The PDK used here is ASAP7 with modified .lib files: the timing, capacitance and power values were changed, while the .lef, .gds and wire RC files are unchanged. All results below are for the modified .lib, and differ from what the original PDK gives.

File: config.mk
export PLATFORM = asap7
export DESIGN_NAME = uart_tx_fifo
export DESIGN_NICKNAME = d
export VERILOG_FILES = /design/src/rtl/uart_pkg.sv /design/src/rtl/uart_tx_fifo_sync_fifo.sv /design/src/rtl/uart_tx_fifo.sv
export SDC_FILE = /design/constraint.sdc
export NUM_CORES = 1
export LEC_CHECK = 0
export ABC_CLOCK_PERIOD_IN_PS = 845
export BUFFER_PORTS_ARGS = -buffer_cell BUFx2_ASAP7_75t_R
export CAP_MARGIN = 20
export CORE_MARGIN = 1.5
export CORE_UTILIZATION = 62
export CORNER = WC
export CTS_BUF_LIST = BUFx8_ASAP7_75t_R BUFx16f_ASAP7_75t_R
export DETAILED_ROUTE_END_ITERATION = 6
export PLACE_DENSITY = 0.92
export SYNTH_ARGS = -nofsm -noshare
export SYNTH_HDL_FRONTEND = slang
export SYNTH_SLANG_ARGS = --single-unit
export WC_NLDM_LIB_FILES = /design/modified/asap7sc7p5t_AO_RVT_SS_nldm_211120.lib /design/modified/asap7sc7p5t_INVBUF_RVT_SS_nldm_220122.lib /design/modified/asap7sc7p5t_OA_RVT_SS_nldm_211120.lib /design/modified/asap7sc7p5t_SIMPLE_RVT_SS_nldm_211120.lib /design/modified/asap7sc7p5t_SEQ_RVT_SS_nldm_220123.lib
File: constraint.sdc
# times in ps, capacitances in fF
create_clock -name clk -period 845 [get_ports clk]
set_input_delay 126.75 -clock clk [delete_from_list [all_inputs] [get_ports clk]]
set_output_delay 126.75 -clock clk [all_outputs]
set_load 1 [all_outputs]
File: src/rtl/uart_pkg.sv
// Shared UART definitions: transmitter state encoding and 8N1 framing constants.
// Used by both the tx path and the existing rx path.
package uart_pkg;

    typedef enum logic [1:0] {IDLE, START, DATA, STOP} uart_tx_state_t;

    localparam int   DATA_BITS = 8;
    localparam logic START_LVL = 1'b0;
    localparam logic STOP_LVL  = 1'b1;

endpackage

File: src/rtl/uart_tx_fifo_sync_fifo.sv
// Synchronous FIFO with first-word-fall-through read data.
// Pointers carry one extra wrap bit so full and empty are distinguishable.
module sync_fifo #(
    parameter int WIDTH = 8,
    parameter int DEPTH = 16
) (
    input  logic                   clk,
    input  logic                   Rst,
    input  logic                   push,
    input  logic                   pop,
    input  logic [WIDTH-1:0]       wdata,
    output logic [WIDTH-1:0]       rdata,
    output logic                   full,
    output logic                   empty,
    output logic [$clog2(DEPTH):0] count
);

    localparam int AW = $clog2(DEPTH);

    logic [WIDTH-1:0] mem [DEPTH];
    logic [AW:0]      wptr;
    logic [AW:0]      rptr;
    logic             do_push;
    logic             do_pop;

    assign do_push = push && !full;
    assign do_pop  = pop && !empty;

    always_ff @(posedge clk) begin
        if (Rst) begin
            wptr <= '0;
            rptr <= '0;
        end else begin
            if (do_push) wptr <= wptr + 1'b1;
            if (do_pop)  rptr <= rptr + 1'b1;
        end
    end

    // Storage is never reset; only the pointers define what is valid.
    always_ff @(posedge clk) begin
        if (do_push) mem[wptr[AW-1:0]] <= wdata;
    end

    assign rdata = mem[rptr[AW-1:0]];
    assign empty = (wptr == rptr);
    assign full  = (wptr[AW] != rptr[AW]) && (wptr[AW-1:0] == rptr[AW-1:0]);
    assign count = wptr - rptr;

endmodule

File: src/rtl/uart_tx_fifo.sv
// 8N1 UART transmitter: bytes queue in a small FIFO and are shifted out LSB-first
// on a registered tx pin, with back-to-back frames when more bytes are waiting.
module uart_tx_fifo
    import uart_pkg::*;
#(
    parameter int CLKS_PER_BIT = 434,
    parameter int DEPTH        = 16
) (
    input  logic                   clk,
    input  logic                   Rst,
    input  logic [DATA_BITS-1:0]   tx_data,
    input  logic                   tx_valid,
    output logic                   tx_ready,
    output logic                   tx,
    output logic                   busy,
    output logic [$clog2(DEPTH):0] fifo_count
);

    localparam int                CNT_W    = $clog2(CLKS_PER_BIT);
    localparam int                IDX_W    = $clog2(DATA_BITS);
    localparam logic [CNT_W-1:0]  CNT_LAST = CNT_W'(CLKS_PER_BIT - 1);
    localparam logic [IDX_W-1:0]  BIT_LAST = IDX_W'(DATA_BITS - 1);

    uart_tx_state_t         state;
    logic [CNT_W-1:0]       baud_cnt;
    logic [IDX_W-1:0]       bit_idx;
    logic [DATA_BITS-1:0]   shift;
    logic [DATA_BITS-1:0]   fifo_rdata;
    logic                   fifo_full;
    logic                   fifo_empty;
    logic                   push;
    logic                   pop;
    logic                   baud_end;

    assign tx_ready = !fifo_full;
    assign push     = tx_valid && tx_ready;
    assign baud_end = (baud_cnt == CNT_LAST);
    // Popping at the end of STOP is what makes consecutive frames gapless.
    assign pop      = !fifo_empty && ((state == IDLE) || ((state == STOP) && baud_end));
    assign busy     = (state != IDLE) || (fifo_count != '0);

    sync_fifo #(
        .WIDTH (DATA_BITS),
        .DEPTH (DEPTH)
    ) u_fifo (
        .clk   (clk),
        .Rst   (Rst),
        .push  (push),
        .pop   (pop),
        .wdata (tx_data),
        .rdata (fifo_rdata),
        .full  (fifo_full),
        .empty (fifo_empty),
        .count (fifo_count)
    );

    always_ff @(posedge clk) begin
        if (Rst) begin
            state    <= IDLE;
            baud_cnt <= '0;
            bit_idx  <= '0;
            tx       <= STOP_LVL;
        end else begin
            case (state)
                IDLE: begin
                    baud_cnt <= '0;
                    if (pop) begin
                        state <= START;
                        tx    <= START_LVL;
                    end else begin
                        tx    <= STOP_LVL;
                    end
                end
                START: begin
                    if (baud_end) begin
                        state    <= DATA;
                        baud_cnt <= '0;
                        bit_idx  <= '0;
                        tx       <= shift[0];
                    end else begin
                        baud_cnt <= baud_cnt + 1'b1;
                    end
                end
                DATA: begin
                    if (baud_end) begin
                        baud_cnt <= '0;
                        if (bit_idx == BIT_LAST) begin
                            state <= STOP;
                            tx    <= STOP_LVL;
                        end else begin
                            bit_idx <= bit_idx + 1'b1;
                            // shift[1] becomes shift[0] on this same edge
                            tx      <= shift[1];
                        end
                    end else begin
                        baud_cnt <= baud_cnt + 1'b1;
                    end
                end
                STOP: begin
                    if (baud_end) begin
                        baud_cnt <= '0;
                        if (pop) begin
                            state <= START;
                            tx    <= START_LVL;
                        end else begin
                            state <= IDLE;
                            tx    <= STOP_LVL;
                        end
                    end else begin
                        baud_cnt <= baud_cnt + 1'b1;
                    end
                end
                default: state <= IDLE;
            endcase
        end
    end

    always_ff @(posedge clk) begin
        if (pop) begin
            shift <= fifo_rdata;
        end else if ((state == DATA) && baud_end) begin
            shift <= shift >> 1;
        end
    end

endmodule

File: asap7_excerpts/config.mk
# From asap7/config.mk (excerpt)
# A value set with ?= is a default, which the design's own settings replace.
export DONT_USE_CELLS          = *x1p*_ASAP7* *xp*_ASAP7*
export DONT_USE_CELLS          += SDF* ICG*
export MIN_ROUTING_LAYER       ?= M2
export MIN_CLK_ROUTING_LAYER   ?= M4
export MAX_ROUTING_LAYER       ?= M7
File: asap7_excerpts/tech.lef
# From asap7/lef/asap7_tech_1x_201209.lef (excerpt)
LAYER M1
  TYPE ROUTING ;
  DIRECTION VERTICAL ;
  PITCH 0.036 ;
  WIDTH 0.018 ;
END M1
LAYER M2
  TYPE ROUTING ;
  DIRECTION HORIZONTAL ;
  WIDTH 0.018 ;
  PITCH 0.045 0.036 ;
END M2
LAYER M3
  TYPE ROUTING ;
  DIRECTION VERTICAL ;
  PITCH 0.036 ;
  WIDTH 0.018 ;
END M3
LAYER M4
  TYPE ROUTING ;
  DIRECTION HORIZONTAL ;
  PITCH 0.048 ;
  WIDTH 0.024 ;
END M4
LAYER M5
  TYPE ROUTING ;
  DIRECTION VERTICAL ;
  PITCH 0.048 ;
  WIDTH 0.024 ;
END M5
LAYER M6
  TYPE ROUTING ;
  DIRECTION HORIZONTAL ;
  PITCH 0.064 ;
  WIDTH 0.032 ;
END M6
LAYER M7
  TYPE ROUTING ;
  DIRECTION VERTICAL ;
  PITCH 0.064 ;
  WIDTH 0.032 ;
  TYPE ROUTING ;
  DIRECTION VERTICAL ;
END M7
# From asap7/lef/asap7sc7p5t_28_R_1x_220121a.lef (excerpt)
SITE asap7sc7p5t
  CLASS CORE ;
  SIZE 0.054 BY 0.270 ;
END asap7sc7p5t
File: asap7_excerpts/setRC.tcl
# From asap7/setRC.tcl (excerpt)
# kohm/um and fF/um, for estimates until the routed wires are extracted.
set_layer_rc -layer M2 -resistance 4.62311E-02 -capacitance 1.84542E-01
set_layer_rc -layer M3 -resistance 3.63251E-02 -capacitance 1.53955E-01
set_layer_rc -layer M4 -resistance 2.03083E-02 -capacitance 1.89434E-01
set_layer_rc -layer M5 -resistance 1.93005E-02 -capacitance 1.71593E-01
set_layer_rc -layer M6 -resistance 1.18619E-02 -capacitance 1.76146E-01
set_layer_rc -layer M7 -resistance 1.25311E-02 -capacitance 1.47030E-01
set_wire_rc -signal -resistance 3.23151E-02 -capacitance 1.73323E-01
set_wire_rc -clock -resistance 5.13971E-02 -capacitance 1.44549E-01
File: asap7_excerpts/modified/cells.lib
/* modified .lib (not the original values) */
/* Excerpt of the modified library that the flow read. Cells: for some kinds of gate, the type with
   the most instances after synthesis of run 1. It also covers part of the worst setup path after
   synthesis of run 1. Some of that path's arcs have their delay table, with only the index points
   near the path's slews and loads. Of an arc's conditions, only those that set its delay on the
   path are kept. The other tables are samples, cut to their first index points. Units and nominal
   conditions, the same in each file, are given once. Other cells, attributes and tables are
   omitted. */
/* /design/modified/asap7sc7p5t_AO_RVT_SS_nldm_211120.lib (modified) */
library (asap7sc7p5t_AO_RVT_SS_nldm_211120) {
  delay_model : table_lookup;
  capacitive_load_unit (1,ff);
  leakage_power_unit : "1pW";
  time_unit : "1ps";
  voltage_unit : "1V";
  nom_voltage : 0.63;
  lu_table_template (delay_template_7x7_x1) {
    variable_1 : input_net_transition;
    variable_2 : total_output_net_capacitance;
  }
  power_lut_template (power_template_7x7_x1) {
    variable_1 : input_transition_time;
    variable_2 : total_output_net_capacitance;
  }
  cell (AO21x1_ASAP7_75t_R) {
    area : 0.08748;
    leakage_power () {
      value : 1531.75;
    }
    pin (Y) {
      direction : output;
      function : "(A1 * A2) + (B)";
      timing () {
        related_pin : "A1";
        timing_sense : positive_unate;
        timing_type : combinational;
        cell_rise (delay_template_7x7_x1) {
          index_1 ("5, 10, 20");
          index_2 ("0.72, 1.44");
          values ( \
            "15.9448, 19.3377", \
            "16.7607, 20.1557", \
            "18.3388, 21.7116" \
          );
        }
      }
      internal_power () {
        related_pin : "B";
        when : "(!A1 * !A2)";
        rise_power (power_template_7x7_x1) {
          index_1 ("5, 10");
          index_2 ("0.72, 1.44");
          values ( \
            "0.0577972, 0.0596932", \
            "0.056123, 0.0580924" \
          );
        }
      }
    }
    pin (A1) {
      direction : input;
      capacitance : 0.545376;
      rise_capacitance : 0.545376;
      fall_capacitance : 0.537484;
    }
    pin (A2) {
      direction : input;
      capacitance : 0.559947;
      rise_capacitance : 0.559695;
      fall_capacitance : 0.559947;
    }
    pin (B) {
      direction : input;
      capacitance : 0.560889;
      rise_capacitance : 0.556861;
      fall_capacitance : 0.560889;
    }
  }
}
/* /design/modified/asap7sc7p5t_INVBUF_RVT_SS_nldm_220122.lib (modified) */
library (asap7sc7p5t_INVBUF_RVT_SS_nldm_211120) {
  lu_table_template (delay_template_7x7_x1) {
    variable_1 : input_net_transition;
    variable_2 : total_output_net_capacitance;
  }
  cell (BUFx2_ASAP7_75t_R) {
    area : 0.0729;
    leakage_power () {
      value : 1867.04;
    }
    pin (Y) {
      direction : output;
      function : "A";
      timing () {
        related_pin : "A";
        timing_sense : positive_unate;
        timing_type : combinational;
        cell_rise (delay_template_7x7_x1) {
          index_1 ("40, 80");
          index_2 ("2.88, 5.76, 11.52, 23.04");
          values ( \
            "24.3576, 29.9712, 40.7627, 62.2288", \
            "30.3552, 36.0422, 46.9099, 68.3054" \
          );
        }
      }
    }
    pin (A) {
      direction : input;
      capacitance : 0.633125;
      rise_capacitance : 0.633125;
      fall_capacitance : 0.632969;
    }
  }
  cell (INVx1_ASAP7_75t_R) {
    area : 0.04374;
    leakage_power () {
      value : 990.021;
    }
    pin (Y) {
      direction : output;
      function : "!A";
      timing () {
        related_pin : "A";
        timing_sense : negative_unate;
        timing_type : combinational;
        cell_fall (delay_template_7x7_x1) {
          index_1 ("10, 20, 40");
          index_2 ("0.72, 1.44");
          values ( \
            "9.13504, 12.2622", \
            "12.1224, 15.7095", \
            "16.3462, 21.4155" \
          );
        }
      }
    }
    pin (A) {
      direction : input;
      capacitance : 0.688732;
      rise_capacitance : 0.688732;
      fall_capacitance : 0.687953;
    }
  }
}
/* /design/modified/asap7sc7p5t_OA_RVT_SS_nldm_211120.lib (modified) */
library (asap7sc7p5t_OA_RVT_SS_nldm_211120) {
  lu_table_template (delay_template_7x7_x1) {
    variable_1 : input_net_transition;
    variable_2 : total_output_net_capacitance;
  }
  cell (OA211x2_ASAP7_75t_R) {
    area : 0.11664;
    leakage_power () {
      value : 1885.56;
    }
    pin (Y) {
      direction : output;
      function : "(A1 * B * C) + (A2 * B * C)";
      timing () {
        related_pin : "A1";
        timing_sense : positive_unate;
        timing_type : combinational;
        cell_rise (delay_template_7x7_x1) {
          index_1 ("5, 10, 20");
          index_2 ("1.44, 2.88");
          values ( \
            "22.322, 26.1715", \
            "23.1406, 26.9806", \
            "24.8878, 28.739" \
          );
        }
      }
    }
    pin (A1) {
      direction : input;
      capacitance : 0.543022;
      rise_capacitance : 0.540065;
      fall_capacitance : 0.543022;
    }
    pin (A2) {
      direction : input;
      capacitance : 0.577684;
      rise_capacitance : 0.577684;
      fall_capacitance : 0.577144;
    }
    pin (B) {
      direction : input;
      capacitance : 0.43793;
      rise_capacitance : 0.43793;
      fall_capacitance : 0.431922;
    }
    pin (C) {
      direction : input;
      capacitance : 0.450187;
      rise_capacitance : 0.450187;
      fall_capacitance : 0.441923;
    }
  }
}
/* /design/modified/asap7sc7p5t_SIMPLE_RVT_SS_nldm_211120.lib (modified) */
library (asap7sc7p5t_SIMPLE_RVT_SS_nldm_211120) {
  lu_table_template (delay_template_7x7_x1) {
    variable_1 : input_net_transition;
    variable_2 : total_output_net_capacitance;
  }
  power_lut_template (power_template_7x7_x1) {
    variable_1 : input_transition_time;
    variable_2 : total_output_net_capacitance;
  }
  cell (AND2x2_ASAP7_75t_R) {
    area : 0.08748;
    leakage_power () {
      value : 2913.41;
    }
    pin (Y) {
      direction : output;
      function : "(A * B)";
    }
    pin (A) {
      direction : input;
      capacitance : 0.536995;
      rise_capacitance : 0.536995;
      fall_capacitance : 0.524585;
    }
    pin (B) {
      direction : input;
      capacitance : 0.588466;
      rise_capacitance : 0.587866;
      fall_capacitance : 0.588466;
    }
  }
  cell (AND3x1_ASAP7_75t_R) {
    area : 0.08748;
    pin (Y) {
      direction : output;
      function : "(A * B * C)";
      timing () {
        related_pin : "C";
        timing_sense : positive_unate;
        timing_type : combinational;
        cell_rise (delay_template_7x7_x1) {
          index_1 ("40, 80");
          index_2 ("0.72, 1.44");
          values ( \
            "37.5228, 42.8853", \
            "43.0805, 48.5933" \
          );
        }
      }
    }
    pin (A) {
      direction : input;
      capacitance : 0.658402;
      rise_capacitance : 0.656455;
      fall_capacitance : 0.658402;
    }
    pin (B) {
      direction : input;
      capacitance : 0.61336;
      rise_capacitance : 0.61336;
      fall_capacitance : 0.602381;
    }
    pin (C) {
      direction : input;
      capacitance : 0.612412;
      rise_capacitance : 0.612412;
      fall_capacitance : 0.599311;
    }
  }
  cell (FAx1_ASAP7_75t_R) {
    area : 0.20412;
    leakage_power () {
      value : 3879.99;
    }
    pin (CON) {
      direction : output;
      function : "(!A * !B) + (!A * !CI) + (!B * !CI)";
      timing () {
        related_pin : "A";
        timing_sense : negative_unate;
        timing_type : combinational;
        cell_rise (delay_template_7x7_x1) {
          index_1 ("5, 10");
          index_2 ("0.72, 1.44");
          values ( \
            "18.2852, 24.1348", \
            "19.3533, 25.2208" \
          );
        }
      }
    }
    pin (SN) {
      direction : output;
      function : "(A * B * !CI) + (A * !B * CI) + (!A * B * CI) + (!A * !B * !CI)";
    }
    pin (A) {
      direction : input;
      capacitance : 1.9;
      rise_capacitance : 1.9;
      fall_capacitance : 1.89628;
    }
    pin (B) {
      direction : input;
      capacitance : 2.07894;
      rise_capacitance : 2.07779;
      fall_capacitance : 2.07894;
    }
    pin (CI) {
      direction : input;
      capacitance : 1.57759;
      rise_capacitance : 1.57239;
      fall_capacitance : 1.57759;
    }
  }
  cell (NAND2x1_ASAP7_75t_R) {
    area : 0.08748;
    leakage_power () {
      value : 979.104;
    }
    pin (Y) {
      direction : output;
      function : "(!A) + (!B)";
      timing () {
        related_pin : "A";
        timing_sense : negative_unate;
        timing_type : combinational;
        cell_rise (delay_template_7x7_x1) {
          index_1 ("5, 10, 20");
          index_2 ("0.72, 1.44, 2.88");
          values ( \
            "8.60483, 11.3333, 16.6753", \
            "9.55001, 12.3019, 17.6661", \
            "11.5837, 14.3189, 19.6832" \
          );
        }
      }
    }
    pin (A) {
      direction : input;
      capacitance : 1.26711;
      rise_capacitance : 1.26711;
      fall_capacitance : 1.22262;
    }
    pin (B) {
      direction : input;
      capacitance : 1.26649;
      rise_capacitance : 1.26636;
      fall_capacitance : 1.26649;
    }
  }
  cell (NOR2x1_ASAP7_75t_R) {
    area : 0.08748;
    leakage_power () {
      value : 1582.46;
    }
    pin (Y) {
      direction : output;
      function : "(!A * !B)";
      timing () {
        related_pin : "B";
        timing_sense : negative_unate;
        timing_type : combinational;
        cell_rise (delay_template_7x7_x1) {
          index_1 ("10, 20, 40, 80");
          index_2 ("2.88, 5.76, 11.52");
          values ( \
            "15.9899, 26.6439, 47.9708", \
            "17.7602, 28.4161, 49.5839", \
            "21.437, 32.0833, 53.3177", \
            "27.528, 39.6278, 60.8176" \
          );
        }
      }
      internal_power () {
        related_pin : "B";
        rise_power (power_template_7x7_x1) {
          index_1 ("5, 10, 20");
          index_2 ("0.72, 1.44");
          values ( \
            "0.161157, 0.163502", \
            "0.156836, 0.159649", \
            "0.15335, 0.155639" \
          );
        }
      }
    }
    pin (A) {
      direction : input;
      capacitance : 1.10004;
      rise_capacitance : 1.06832;
      fall_capacitance : 1.10004;
    }
    pin (B) {
      direction : input;
      capacitance : 1.11812;
      rise_capacitance : 1.11812;
      fall_capacitance : 1.1161;
    }
  }
  cell (OR3x1_ASAP7_75t_R) {
    area : 0.08748;
    leakage_power () {
      value : 1009.46;
    }
    pin (Y) {
      direction : output;
      function : "(A) + (B) + (C)";
    }
    pin (A) {
      direction : input;
      capacitance : 0.801801;
      rise_capacitance : 0.801801;
      fall_capacitance : 0.800721;
    }
    pin (B) {
      direction : input;
      capacitance : 0.745918;
      rise_capacitance : 0.736291;
      fall_capacitance : 0.745918;
    }
    pin (C) {
      direction : input;
      capacitance : 0.746679;
      rise_capacitance : 0.733635;
      fall_capacitance : 0.746679;
    }
  }
  cell (OR4x1_ASAP7_75t_R) {
    area : 0.10206;
    pin (Y) {
      direction : output;
      function : "(A) + (B) + (C) + (D)";
      timing () {
        related_pin : "D";
        timing_sense : positive_unate;
        timing_type : combinational;
        cell_fall (delay_template_7x7_x1) {
          index_1 ("5, 10, 20, 40");
          index_2 ("0.72, 1.44");
          values ( \
            "43.2304, 48.0155", \
            "44.0117, 48.807", \
            "45.3758, 50.1774", \
            "47.7978, 52.605" \
          );
        }
      }
    }
    pin (A) {
      direction : input;
      capacitance : 0.808822;
      rise_capacitance : 0.808822;
      fall_capacitance : 0.804708;
    }
    pin (B) {
      direction : input;
      capacitance : 0.744425;
      rise_capacitance : 0.735082;
      fall_capacitance : 0.744425;
    }
    pin (C) {
      direction : input;
      capacitance : 0.738545;
      rise_capacitance : 0.727003;
      fall_capacitance : 0.738545;
    }
    pin (D) {
      direction : input;
      capacitance : 0.766421;
      rise_capacitance : 0.752325;
      fall_capacitance : 0.766421;
    }
  }
  cell (XOR2x2_ASAP7_75t_R) {
    area : 0.16038;
    leakage_power () {
      value : 5233.53;
    }
    pin (Y) {
      direction : output;
      function : "(A * !B) + (!A * B)";
      timing () {
        related_pin : "A";
        timing_sense : negative_unate;
        timing_type : combinational;
        when : "B";
        cell_fall (delay_template_7x7_x1) {
          index_1 ("10, 20, 40");
          index_2 ("1.44, 2.88, 5.76");
          values ( \
            "33.1356, 36.809, 43.1299", \
            "35.6167, 39.3182, 45.6785", \
            "40.0826, 43.7943, 50.1766" \
          );
        }
      }
    }
    pin (A) {
      direction : input;
      capacitance : 0.889618;
      rise_capacitance : 0.822682;
      fall_capacitance : 0.889618;
    }
    pin (B) {
      direction : input;
      capacitance : 0.946214;
      rise_capacitance : 0.946214;
      fall_capacitance : 0.93781;
    }
  }
}
/* /design/modified/asap7sc7p5t_SEQ_RVT_SS_nldm_220123.lib (modified) */
library (asap7sc7p5t_SEQ_RVT_SS_nldm_220123) {
  lu_table_template (delay_template_7x7) {
    variable_1 : input_net_transition;
    variable_2 : total_output_net_capacitance;
  }
  power_lut_template (passive_power_template_7x1) {
    variable_1 : input_transition_time;
  }
  cell (DFFHQNx1_ASAP7_75t_R) {
    area : 0.2916;
    leakage_power () {
      value : 2833.42;
    }
    pin (QN) {
      direction : output;
      function : "IQN";
      timing () {
        related_pin : "CLK";
        timing_sense : non_unate;
        timing_type : rising_edge;
        cell_rise (delay_template_7x7) {
          index_1 ("5, 10, 20");
          index_2 ("1.44, 2.88, 5.76");
          values ( \
            "56.6357, 65.8946, 81.5169", \
            "57.969, 67.2323, 82.8519", \
            "60.6887, 69.9486, 85.5743" \
          );
        }
      }
    }
    pin (CLK) {
      direction : input;
      capacitance : 0.500235;
      rise_capacitance : 0.500155;
      fall_capacitance : 0.500235;
      internal_power () {
        when : "(!D * !QN)";
        fall_power (passive_power_template_7x1) {
          index_1 ("5, 10");
          values ( \
            "0.352016, 0.350375" \
          );
        }
      }
    }
    pin (D) {
      direction : input;
      capacitance : 0.587693;
      rise_capacitance : 0.587693;
      fall_capacitance : 0.580896;
    }
    ff (IQN,IQNN) {
      clocked_on : "CLK";
      next_state : "!D";
    }
  }
}
# results with the modified .lib
======== After elaboration in Yosys (flattened, before gate mapping) ========
Memory sizes are Yosys's and may differ from the RTL's. A register that Yosys moved wholly into a read port is not among the register bits.
Index checks and enable logic that the tools add are counted.
Widths: inputs -> output; s select.
word-level totals
  bits in registers ....................... 33
  bits in writable memories ............... 128
  input bits .............................. 11
  memories ................................ 1
memory list
  memory      words  bits a word  read ports  clocked after Yosys merged registers in  write ports  RTL line                      text
  u_fifo.mem  16     8            1           1                                        1            uart_tx_fifo_sync_fifo.sv:20  logic [WIDTH-1:0] mem [DEPTH];
cells by class
  $add $sub $neg .......................... 5
  equal/unequal tests ..................... 14
  mux-type cells .......................... 25
  reduce and logical (&&, ||, !) cells .... 20
operators by type and width
  cell                 count
  $pmux 9 s2           1
  $mux 8               2
  $add 5x1->5 const B  2
  $mux 2               5
  $ne 2x2->1 const B   5
  $add 9x1->9 const B  1
  $eq 9x9->1 const B   1
  $mux 3               3
  $mux 9               1
  $mux 1               8
  $mux 4               2
  $pmux 2 s4           1
  $logic_and 1x1->1    7
  $pmux 3 s2           1
  $reduce_bool 2->1    3
  $eq 5x5->1           1
  $reduce_and 5->1     1
  $reduce_bool 5->1    1
  $sub 5x5->5          1
  $eq 2x2->1 const B   2
  $eq 4x4->1           1
  $pmux 1 s4           1
  $reduce_and 4->1     1
  $add 3x1->3 const B  1
  other kinds (9)      11

======== Logic depth before layout (Yosys ltp) ========
Gate-level depths: netlist of run 1.
  word-level depth ........................ 7
  mapped depth ............................ 11

======== Cells and area by module ========
Synthesis of run 1 repeated with hierarchy kept, for this count alone.
second synthesis, totals
  cells, all modules ...................... 980
  area, all modules ....................... 119.177 um^2
by module, submodules not included
  module        times used  cells an instance  area each (um^2)  seq. area each (um^2)
  sync_fifo     1           852                102.891           41.407
  uart_tx_fifo  1           128                16.286            6.707

======== Worst setup path after synthesis of run 1 ========
OpenSTA, ideal clock, no wires.
  path kind ............................... reg-to-output
  start point ............................. register u_fifo.wptr[1]
  end point ............................... output port busy
  data arrival time ....................... 268.9 ps
  slack ................................... 449.3 ps
  cell stages (with the launch flop) ...... 7
  path through ............................ DFFHQNx1 BUFx2 XOR2x2 OR4x1 NOR2x1 AND3x1 INVx1
on the way
  word-level cells in the longest chain between the ends .. 3
ends and longest elaborated chain
  item                      RTL line                      text
  start: declaration        uart_tx_fifo_sync_fifo.sv:21  logic [AW:0] wptr;
  start signal: assignment  uart_tx_fifo_sync_fifo.sv:34  if (do_push) wptr <= wptr + 1'b1;
  $sub 5x5->5               uart_tx_fifo_sync_fifo.sv:47  assign count = wptr - rptr;
  $reduce_bool 5->1         uart_tx_fifo.sv:40            assign busy = (state != IDLE) || (fifo_count != '0);
  $logic_or 1x1->1          uart_tx_fifo.sv:40
  end: declaration          uart_tx_fifo.sv:15            output logic busy,
Every way passes these cells.

======== Worst setup path after layout of run 1 ========
Same ends and word-level chain as after synthesis.

======== Cells and area after synthesis of run 1, for the excerpt's cell types ========
instances and area
  cell type         count  area of all instances (um^2)
  DFFHQNx1          165    48.114
  AO21x1            150    13.122
  NOR2x1            128    11.197
  INVx1             69     3.018
  NAND2x1           58     5.074
  OA211x2           51     5.949
  BUFx2             43     3.135
  OR3x1             34     2.974
  AND2x2            31     2.712
  AND3x1            29     2.537
  XOR2x2            7      1.123
  OR4x1             4      0.408
  FAx1              2      0.408
  other types (25)  111    13.107
  all cells         882    112.878

======== Cell delays on the worst setup path before layout of run 1 ========
OpenSTA, ideal clock, no wires.
start of the path
  path kind ............................... reg-to-output
  launch clock arrival .................... 0.0 ps
arc by arc
  cell type  arc      edge in and out  slew at the input (ps)  fanout  output load (fF)  arc delay (ps)  output arrival (ps)
  DFFHQNx1   CLK->QN  rise->rise       0.0                     2       2.71              63.5            63.5
  BUFx2      A->Y     rise->rise       41.8                    9       6.76              32.1            95.6
  XOR2x2     A->Y     rise->fall       31.0                    2       1.46              38.1            133.7
  OR4x1      D->Y     fall->fall       15.8                    1       1.12              47.4            181.1
  NOR2x1     B->Y     fall->rise       20.2                    8       5.70              28.3            209.4
  AND3x1     C->Y     rise->rise       50.0                    2       1.43              44.2            253.6
  INVx1      A->Y     rise->fall       27.5                    1       1.00              15.3            268.9
end of the path
  data arrival time ....................... 268.9 ps
  data required time ...................... 718.2 ps
  slack ................................... 449.3 ps

# results with the modified .lib
==> out/metrics.csv, run 1 <==
stage,metric,value,unit
cells_and_area,multiInputGateArea,55.6,µm²
sta,rsz0062_at_grt,false,
cells_and_area,fin_nets,865,
floorplanning,rows,49,
sta,drv_slew,0,
route,num_vias,7393,
yosys,synthTopCellsByArea,"DFFHQNx1 (43%), AO21x1 (12%), NOR2x1 (9.9%)",
floorplanning,io-pin-count,19,
route,vias_per_cell,7.68,
global_routing,grt_pass1_vias,6702,
sta,worst_pin_slew,258,ps
cells_and_area,final_core_util,0.664,
sta,hold_slack,56.0,ps
setup_path,critPathKind,reg2out,
place,dpl.hpwl,1.32,mm
route,drtIter0Drc,163,
yosys,synth_cell_type_count,38,
sta,finalCritPeriodShare,0.605,
yosys,synth-simple-area-share,0.250,
clock_network,clock_latency,69,ps
sta,fmax,1960,MHz
yosys,synth_cells,882,
clock_network,cts_made_buffers,17,
route,highest_layer,M5,
clock_network,post_cts_resize_count,0,
sta,finalSetupViolations,0,
cells_and_area,syn2layout_area_growth,4.57,%
yosys,synth_adder_area_share,0.00594,
floorplanning,initial_core_util,0.635,
yosys,synth_top_cells_by_count,"DFFHQNx1 (165), AO21x1 (150), NOR2x1 (128)",
floorplanning,die_h,16.5,µm
global_routing,overflow,0,
sta,finClkSkew,6.79,ps
yosys,synth_comb_area_leader,simple AND/OR/NAND/NOR gates,
setup_path,crit_path_start_kind,flip-flop,
route,first_pass_iters,4,
cells_and_area,num_antenna_cells,0,
place,portBuffers,18,
clock_network,clk_pin_slew,11,ps
route,wl_m2,730,µm
pwr,p_per_area,5070,nW/µm²
route,m4_length,255,µm
global_routing,grt_start_max_net_pins,55,
clock_network,clock-sinks,165,
yosys,ys.warnings.count,1,
yosys,synth-xor-area-share,0.0200,
yosys,synth_compound_area_frac,0.216,
yosys,synth_top_flop_cell,DFFHQNx1,
sta,period_needed,511,ps
sta,final_hold_viol_count,0,
floorplanning,die_w,16.5,µm
yosys,yosys.area.top_type,DFFHQNx1,
cells_and_area,seqCellArea,48.2,µm²
pwr,peakVddDrop,2.47,mV
yosys,ys_seq_area_frac,0.426,
yosys,async_flop_share,0,
yosys,yosysMostFrequentCell,DFFHQNx1,
clock_network,postCtsHoldBufs,0,
route,drc,0,
global_routing,grt.total_usage,0.0954,
clock_network,cts.path.max_buffers,2,
setup_path,cp-end-kind,primary output,
run_status,outcome,"complete, no violations",
clock_network,cts_setup_buffers,0,
setup_path,path_max_fanout,10,
setup_path,crit_arrival,385,ps
cells_and_area,drive_gt1_frac,0.221,
route,drtAntennaViolNets,0,
route,routedWlPerCell,2.14,µm
yosys,postSynthAreaPerCell,0.128,µm²
route,wirelength,2.07,mm
sta,slew_headroom,0.194,
yosys,syn_nets,895,
cells_and_area,nFillCells,790,
floorplanning,dieArea,272,µm²
route,wl_m3,1.04,mm
clock_network,cts-root-buf,BUFx8,
hold_path,worst_hold_path_type,reg2reg,
setup_path,required,718,ps
global_routing,grt_pass1_wl,3.30,mm
flow_run,maxCapViolCount,0,
yosys,synth_top_cell_area_share,0.426,
yosys,syn_area,113,µm²
place,place.gp.congestion,0.566,
floorplanning,core_area,178,µm²
clock_network,cts_tree,built,
clock_network,htree_levels,4,
sta,fin_tns_setup,0,ps
pwr,p_leak,1420,nW
yosys,ys_ff_latch,165,
==> cell usage in the layout (no fill, tap or decap), drive strengths merged, types with 7 or more instances in the layout <==
cell type,Yosys,routed
NOR2,128,128
BUF,71,39
INV,69,83
OA21,16,16
XNOR2,7,7
DFFHQN,165,165
OR3,34,34
XOR2,7,7
OR2,14,14
AND2,34,34
OA211,51,51
AO21,152,152
AND3,29,29
NAND2,58,58
==> critical path, cell delays in order, from the launching register on <==
cell	delay (ps)
DFFHQNx1	104
XOR2x2	51
OR4x1	50
NOR2x1	33
AND3x1	47
INVx1	14
BUFx2	17
==> kinds of logic (layout without fill, tap and decap cells) <==
family / count (synthesis) / in the layout
buf+inv: 140 / 123
simple gates: 314 / 314
flops: 165 / 165
compound gates: 245 / 245
fa+ha+maj: 4 / 4
xor+xnor: 14 / 14
==> state kept, by name, indices dropped and copies added, names as in the netlist, named ones only <==
| register | cells |
|---|---|
| u_fifo.mem | 128 |
| baud_cnt | 9 |
| shift | 8 |
| u_fifo.rptr | 5 |
| u_fifo.wptr | 5 |
| bit_idx | 3 |
| state | 2 |
| tx | 1 |
==> cell type report <==
class,count,share of cell area
clock inverters,15,0.0124
flip-flops and latches,165,0.408
well taps,98,0.0242
repair buffers,22,0.0136
clock buffers,17,0.0450
multi-input cells,577,0.471
inverters,69,0.0256
==> power breakdown <==
part / internal (W) / switching, W
combinational: 0.0000828 / 0.0000994
clock: 0.000103 / 0.0000903
sequential: 0.000189 / 0.0000334
total: 0.000375 / 0.000223
==> routing by layer <==
layer | track usage | vias to the layer above
M1 | - | 2877
M2 | 0.216 | 3958
M3 | 0.198 | 510
M4 | 0.0260 | 48
M5 | 0.0216 | 0
M6 | 0 | 0
M7 | 0 | -
==> path summary, 6_finish.rpt <==
| check | start | endpoint | slack [ps] | depth (start not counted) |
|---|---|---|---|---|
| min reg2reg | shift[5] | shift[5] | 56 | 1 |
| max reg2reg | u_fifo.wptr[1] | u_fifo.mem[3][6] | 358 | 5 |
| min | shift[5] | shift[5] | 56 | 1 |
| max | u_fifo.wptr[1] | busy | 334 | 6 |
==> per-stage QoR <==
stage,power (W),setup WS [ps],cells,area (µm²)
after floorplan,0.000385,449,882,113
after global placement,0.000402,368,931,111
after detailed placement,0.000405,361,931,111
after CTS,0.000598,336,963,118
after global routing,0.000617,321,963,118
final,0.000599,334,963,118
Power figures use the tool's default switching activity.
==> run 2: changes to the inputs <==
- ABC_CLOCK_PERIOD_IN_PS: 845 -> 430
- CORE_UTILIZATION: 62 -> 56
- PLACE_DENSITY: 0.92 -> 0.89
- clock period: 845 -> 430 ps (I/O delays scaled with it)
# results with the modified .lib
==> run 2 against run 1 <==
Compared with the run above:
- flip-flop and latch count is the same
- power grew 99%
- clock power grew 99%
- worst hold slack lost 40 ps
- critical endpoint unchanged
- largest cell class unchanged
==> out/metrics.csv, run 2 (synthesis gave the netlist of run 1 again) <==
stage,metric,value,unit,change
run_status,outcome,"complete, no violations",,
pwr,p_per_area,9860,nW/µm²,+94%
cells_and_area,final_common_cell,DFFHQNx1,,
sta,hold_slack,16.3,ps,-39.6 ps
setup_path,crit_buf_inv,2,,unchanged
clock_network,postCtsHoldBufs,0,,unchanged
cells_and_area,drive_gt1_frac,0.243,,+0.0219
sta,final_hold_viol_count,0,,unchanged
clock_network,cts_made_buffers,17,,unchanged
setup_path,cp-end-kind,primary output,,
place,placed_cells,963,,+3.4%
place,place.gp.congestion,0.563,,-0.60%
cells_and_area,fin_nets,891,,+3.0%
clock_network,clk_pin_slew,12,ps,about the same
pwr,total_power,0.00119,W,+99%
floorplanning,core_area,199,µm²,+12%
setup_path,path_cells,"XOR2x2, OR4x1, NOR2x1, AND3x1, INVx1, BUFx2",,
global_routing,busiest_layer,M2,,
clock_network,cts_tree,built,,
global_routing,grt.total_usage,0.0871,,-0.00825
clock_network,clock_latency,70,ps,about the same
hold_path,worst_hold_path_type,in2reg,,
setup_path,crit_arrival,349,ps,-36 ps
sta,period_needed,413,ps,
cells_and_area,largest_reg_flops,128,,unchanged
sta,finalCritPeriodShare,0.961,,
clock_network,post_cts_resize_count,0,,unchanged
setup_path,required,366,ps,-353 ps
flow_run,maxCapViolCount,0,,unchanged
pwr,peakVddDrop,3.84,mV,+56%
clock_network,cts_setup_buffers,0,,unchanged
sta,worst_pin_slew,124,ps,-134 ps
global_routing,m2_usage,0.205,,-0.0117
sta,fmax,2420,MHz,
route,wl_m3,1.06,mm,+2.1%
cells_and_area,fin_cells,994,,+3.2%
cells_and_area,syn2layout_area_growth,6.96,%,
floorplanning,die_h,17.2,µm,+4.3%
global_routing,grt_start_max_net_pins,44,,-20%
place,dpl.hpwl,1.36,mm,+2.9%
setup_path,critPathKind,reg2out,,
setup_path,path_max_fanout,8,,-2
cells_and_area,num_antenna_cells,0,,unchanged
sta,finClkSkew,7.96,ps,+1.17 ps
place,portBuffers,18,,unchanged
route,wl_m2,774,µm,+6.0%
sta,fin_tns_setup,0,ps,unchanged
route,m4_length,254,µm,-0.39%
cells_and_area,mostFrequentLayoutCells,"DFFHQNx1 (163), AO21x1 (150), NOR2x1 (128)",,
clock_network,clock-sinks,165,,unchanged
setup_path,path_delay_family,simple AND/OR/NAND/NOR gates,,
sta,rsz0062_at_grt,false,,
route,first_pass_iters,4,,unchanged
route,wirelength,2.13,mm,+3.0%
global_routing,overflow,0,,unchanged
global_routing,grt_pass1_wl,3.35,mm,+1.5%
floorplanning,initial_core_util,0.568,,-0.0663
clock_network,cts.path.max_buffers,2,,unchanged
floorplanning,die_w,17.2,µm,+4.3%
global_routing,use_m3,0.177,,-0.0212
setup_path,crit_path_start_kind,flip-flop,,
floorplanning,io-pin-count,19,,unchanged
global_routing,use_m4,0.0208,,-0.00519
pwr,p_leak,1480,nW,+3.7%
setup_path,cpMaxStageDelayCell,DFFHQNx1,,
route,num_vias,7498,,+1.4%
route,vias_per_cell,7.54,,-1.7%
global_routing,grt_pass1_vias,6689,,-0.19%
route,drtAntennaViolNets,0,,unchanged
sta,slew_headroom,0.611,,+0.417
floorplanning,dieArea,296,µm²,+8.7%
clock_network,htree_levels,4,,unchanged
route,drtIter0Drc,298,,+83%
sta,finalSetupViolations,0,,unchanged
route,drc,0,,unchanged
cells_and_area,nFillCells,910,,+15%
floorplanning,rows,52,,+6.1%
setup_path,max_stage_delay,76,ps,-28 ps
sta,drv_slew,0,,unchanged
route,routedWlPerCell,2.14,µm,-0.21%
clock_network,cts-root-buf,BUFx8,,
==> run 2: cell count changes in the layout (fill, tap and decap cells not counted), sizes merged <==
cell / previous run / this run
INV: 83 / 80
CKINVDC: 1 / 3
BUF: 39 / 65
==> run 2: worst paths after layout <==
check                                    start               end  slack, ps  cells after the start
worst max-delay path            u_fifo.rptr[1]              busy         17                      6
worst min-delay path                       Rst          state[0]         16                      2
worst max register to register  u_fifo.rptr[1]  u_fifo.mem[0][3]         43                      6
worst min register to register        shift[5]          shift[5]         55                      1
==> run 2: area by class of cell <==
type,instances,area (µm²),area share
clock inverters,14,1.85,0.0153
repair buffers,48,3.73,0.0309
flip-flops and latches,165,48.2,0.399
inverters,69,3.02,0.0250
multi-input cells,577,55.6,0.461
well taps,104,3.03,0.0251
clock buffers,17,5.31,0.0440
==> run 2: routing by layer <==
layer | share of wire | up-vias
M1 | - | 2929
M2 | 0.36 | 4009
M3 | 0.50 | 522
M4 | 0.12 | 38
M5 | 0.017 | 0
M6 | 0 | 0
M7 | 0 | -
==> run 2: worst reg2reg max path, stage delays in order (launching register included) <==
cell and delay (ps):
DFFHQNx1 76, XOR2x2 53, OR5x1 44, AND2x4 50
AND5x2 107, NOR2x1 26, AO21x1 24
==> run 2: power breakdown <==
group,switching (W),leakage [nW],total [W],internal [W]
registers,0.0000597,464,0.000431,0.000371
logic,0.000204,870,0.000375,0.000171
clock network,0.000182,143,0.000385,0.000203
total,0.000445,1480,0.00119,0.000744
==> run 2: metrics by stage <==
stage	cell area [µm²]	worst slack, ps	utilization
after global routing	121	4.02	0.608
after floorplan	113	62.8	-
after global placement	114	48.9	0.572
final	121	16.6	0.608
after detailed placement	114	42.8	0.572
after CTS	121	16.9	0.608
==> run 3: changes to the inputs <==
- BUFFER_PORTS_ARGS: -buffer_cell BUFx2_ASAP7_75t_R -> unset
- CORE_UTILIZATION: 56 -> 57
- DONT_BUFFER_PORTS: unset -> 1
# results with the modified .lib
==> run 3 against run 2 <==
Compared with the run above:
- flip-flop and latch count is the same
- via count grew 0.53%
- final area shrank 0.86%
- combinational power shrank 6.7%
- first-iteration DRC count shrank 33%
- utilization grew 1.1 points
- power shrank 1.8%
- wire length grew 1.4%
- critical path depth shrank 1
- cell count shrank 0.80%
- non-clock buffer count shrank 7
- critical path type unchanged
- largest cell class unchanged
- largest power group unchanged
==> out/metrics.csv, run 3 (synthesis gave the netlist of run 1 again) <==
stage,metric,value,unit,change
setup_path,path_delay_family,simple AND/OR/NAND/NOR gates,,
sta,finClkSkew,7.52,ps,-0.436 ps
run_status,outcome,"complete, no violations",,
setup_path,max_stage_delay,73,ps,-3 ps
cells_and_area,mostFrequentLayoutCells,"DFFHQNx1 (163), AO21x1 (150), NOR2x1 (128)",,
setup_path,regToRegSetupSlack,39,ps,-3 ps
floorplanning,die_w,17.1,µm,-0.73%
route,wirelength,2.16,mm,+1.4%
route,vias_per_cell,7.65,,+1.3%
setup_path,cpMaxStageDelayCell,DFFHQNx1,,
global_routing,grt_pass1_vias,6779,,+1.3%
clock_network,cts_made_buffers,17,,unchanged
hold_path,worst_hold_path_type,in2reg,,
cells_and_area,drive_gt1_frac,0.235,,-0.00740
flow_run,maxCapViolCount,0,,unchanged
clock_network,clk_pin_slew,11,ps,about the same
route,drc,0,,unchanged
route,drtIter0Drc,200,,-33%
sta,drv_slew,0,,unchanged
global_routing,grt.total_usage,0.0915,,+0.00439
setup_path,cp-end-kind,primary output,,
cells_and_area,num_antenna_cells,0,,unchanged
setup_path,path_cells,"XOR2x2, OR4x1, NOR2x1, AND3x1, INVx1",,
clock_network,cts.path.max_buffers,2,,unchanged
sta,final_hold_viol_count,0,,unchanged
sta,finalCritPeriodShare,0.926,,-0.0356
clock_network,cts-root-buf,BUFx8,,
clock_network,cts_setup_buffers,0,,unchanged
setup_path,path_max_fanout,8,,unchanged
global_routing,grt_pass1_wl,3.39,mm,+1.0%
cells_and_area,seqCellArea,48.2,µm²,unchanged
sta,slew_headroom,0.630,,+0.0192
route,drtAntennaViolNets,0,,unchanged
floorplanning,dieArea,291,µm²,-1.4%
cells_and_area,final_core_util,0.619,,+0.0113
pwr,peakVddDrop,4.40,mV,+15%
cells_and_area,fin_area,120,µm²,-0.86%
cells_and_area,multiInputGateArea,55.6,µm²,unchanged
setup_path,crit_buf_inv,1,,-1
setup_path,crit_arrival,334,ps,-15 ps
clock_network,htree_levels,4,,unchanged
sta,hold_slack,2.73,ps,-13.6 ps
hold_path,whs_path_depth,1,,-1
setup_path,required,366,ps,about the same
floorplanning,core_area,193,µm²,-2.7%
sta,worst_pin_slew,118,ps,-6.13 ps
setup_path,crit_path_start_kind,flip-flop,,
floorplanning,die_h,17.1,µm,-0.73%
sta,fmax,2510,MHz,+3.8%
place,portBuffers,0,,-18
clock_network,clock-sinks,165,,unchanged
sta,finalSetupViolations,0,,unchanged
route,num_vias,7538,,+0.53%
sta,fin_tns_setup,0,ps,unchanged
cells_and_area,nFillCells,883,,-3.0%
place,dpl.hpwl,1.38,mm,+1.4%
route,routedWlPerCell,2.19,µm,+2.2%
pwr,p_per_area,9770,nW/µm²,-0.90%
route,first_pass_iters,6,,+2
floorplanning,initial_core_util,0.584,,+0.0156
setup_path,reg2regPathDepth,7,,+1
global_routing,grt_start_max_net_pins,40,,-9.1%
global_routing,overflow,0,,unchanged
place,place.gp.congestion,0.565,,+0.50%
cells_and_area,syn2layout_area_growth,6.05,%,
floorplanning,rows,51,,-1.9%
place,place_area,112,µm²,-1.2%
sta,period_needed,398,ps,-15.3 ps
cells_and_area,final_common_cell,DFFHQNx1,,
floorplanning,io-pin-count,19,,unchanged
clock_network,clock_latency,70,ps,about the same
cells_and_area,fin_nets,884,,-0.79%
cells_and_area,largest_reg_flops,128,,unchanged
clock_network,cts_tree,built,,
pwr,p_leak,1470,nW,-0.71%
sta,rsz0062_at_grt,false,,
clock_network,post_cts_resize_count,0,,unchanged
setup_path,critPathKind,reg2out,,
setup_path,cp.depth,5,,-1
## run 3: cell types whose count changed in the layout (fill, tap and decap cells not counted)
cell / previous run / this run
INVx1: 69 / 71
BUFx8: 1 / 3
BUFx5: 2 / 0
CKINVDCx5p33: 3 / 1
INVx3: 4 / 3
INVx5: 1 / 3
INVx4: 5 / 1
BUFx6f: 2 / 1
BUFx2: 44 / 40
INVx2: 1 / 3
## run 3: stage by stage
step | std cells | setup WS (ps) | total power [W]
finish | 986 | 31.9 | 0.00117
floorplan | 882 | 62.8 | 0.000754
CTS | 982 | 29.0 | 0.00117
detailed placement | 946 | 38.1 | 0.000783
global placement | 946 | 44.0 | 0.000778
global route | 986 | 18.3 | 0.00120
## run 3: worst reg2reg max path, stage delays in order (launching register included)
cell      delay (ps)
DFFHQNx1          73
XOR2x2            54
OR5x1             46
AND4x2            79
AND3x1            43
BUFx2             46
NOR2x1            19
AO21x2            25
## run 3: cell type report
class,instances,area share
multi-input combinational,577,0.465
sequential,165,0.402
inverter,69,0.0252
timing repair buffer,41,0.0256
clock buffer,19,0.0473
clock inverter,13,0.00999
tap,102,0.0248
## run 3: timing repair
action	in CTS	in global routing
hold endpoints to repair	11	10
setup endpoints to repair	0	0
hold buffers	4	4
## run 3: layer usage
| layer | GRT usage | up-vias | wire length (µm) |
|---|---|---|---|
| M5 | 0.0143 | 0 | 23 |
| M1 | - | 2916 | - |
| M6 | 0 | 0 | 0 |
| M3 | 0.187 | 487 | 1070 |
| M4 | 0.0269 | 34 | 279 |
| M2 | 0.216 | 4101 | 783 |
| M7 | 0 | - | 0 |
## run 3: path summary, 6_finish.rpt
check	startpoint	endpoint
max	u_fifo.rptr[3]	busy
min	tx_data[1]	u_fifo.mem[10][1]
max reg2reg	u_fifo.rptr[3]	u_fifo.mem[3][6]
min reg2reg	shift[5]	shift[5]
## run 3: where the power goes
part,internal (W),leakage [nW],switching (W)
registers,0.000371,464,0.0000649
logic,0.000160,860,0.000189
clock network,0.000212,142,0.000172
total,0.000742,1470,0.000426
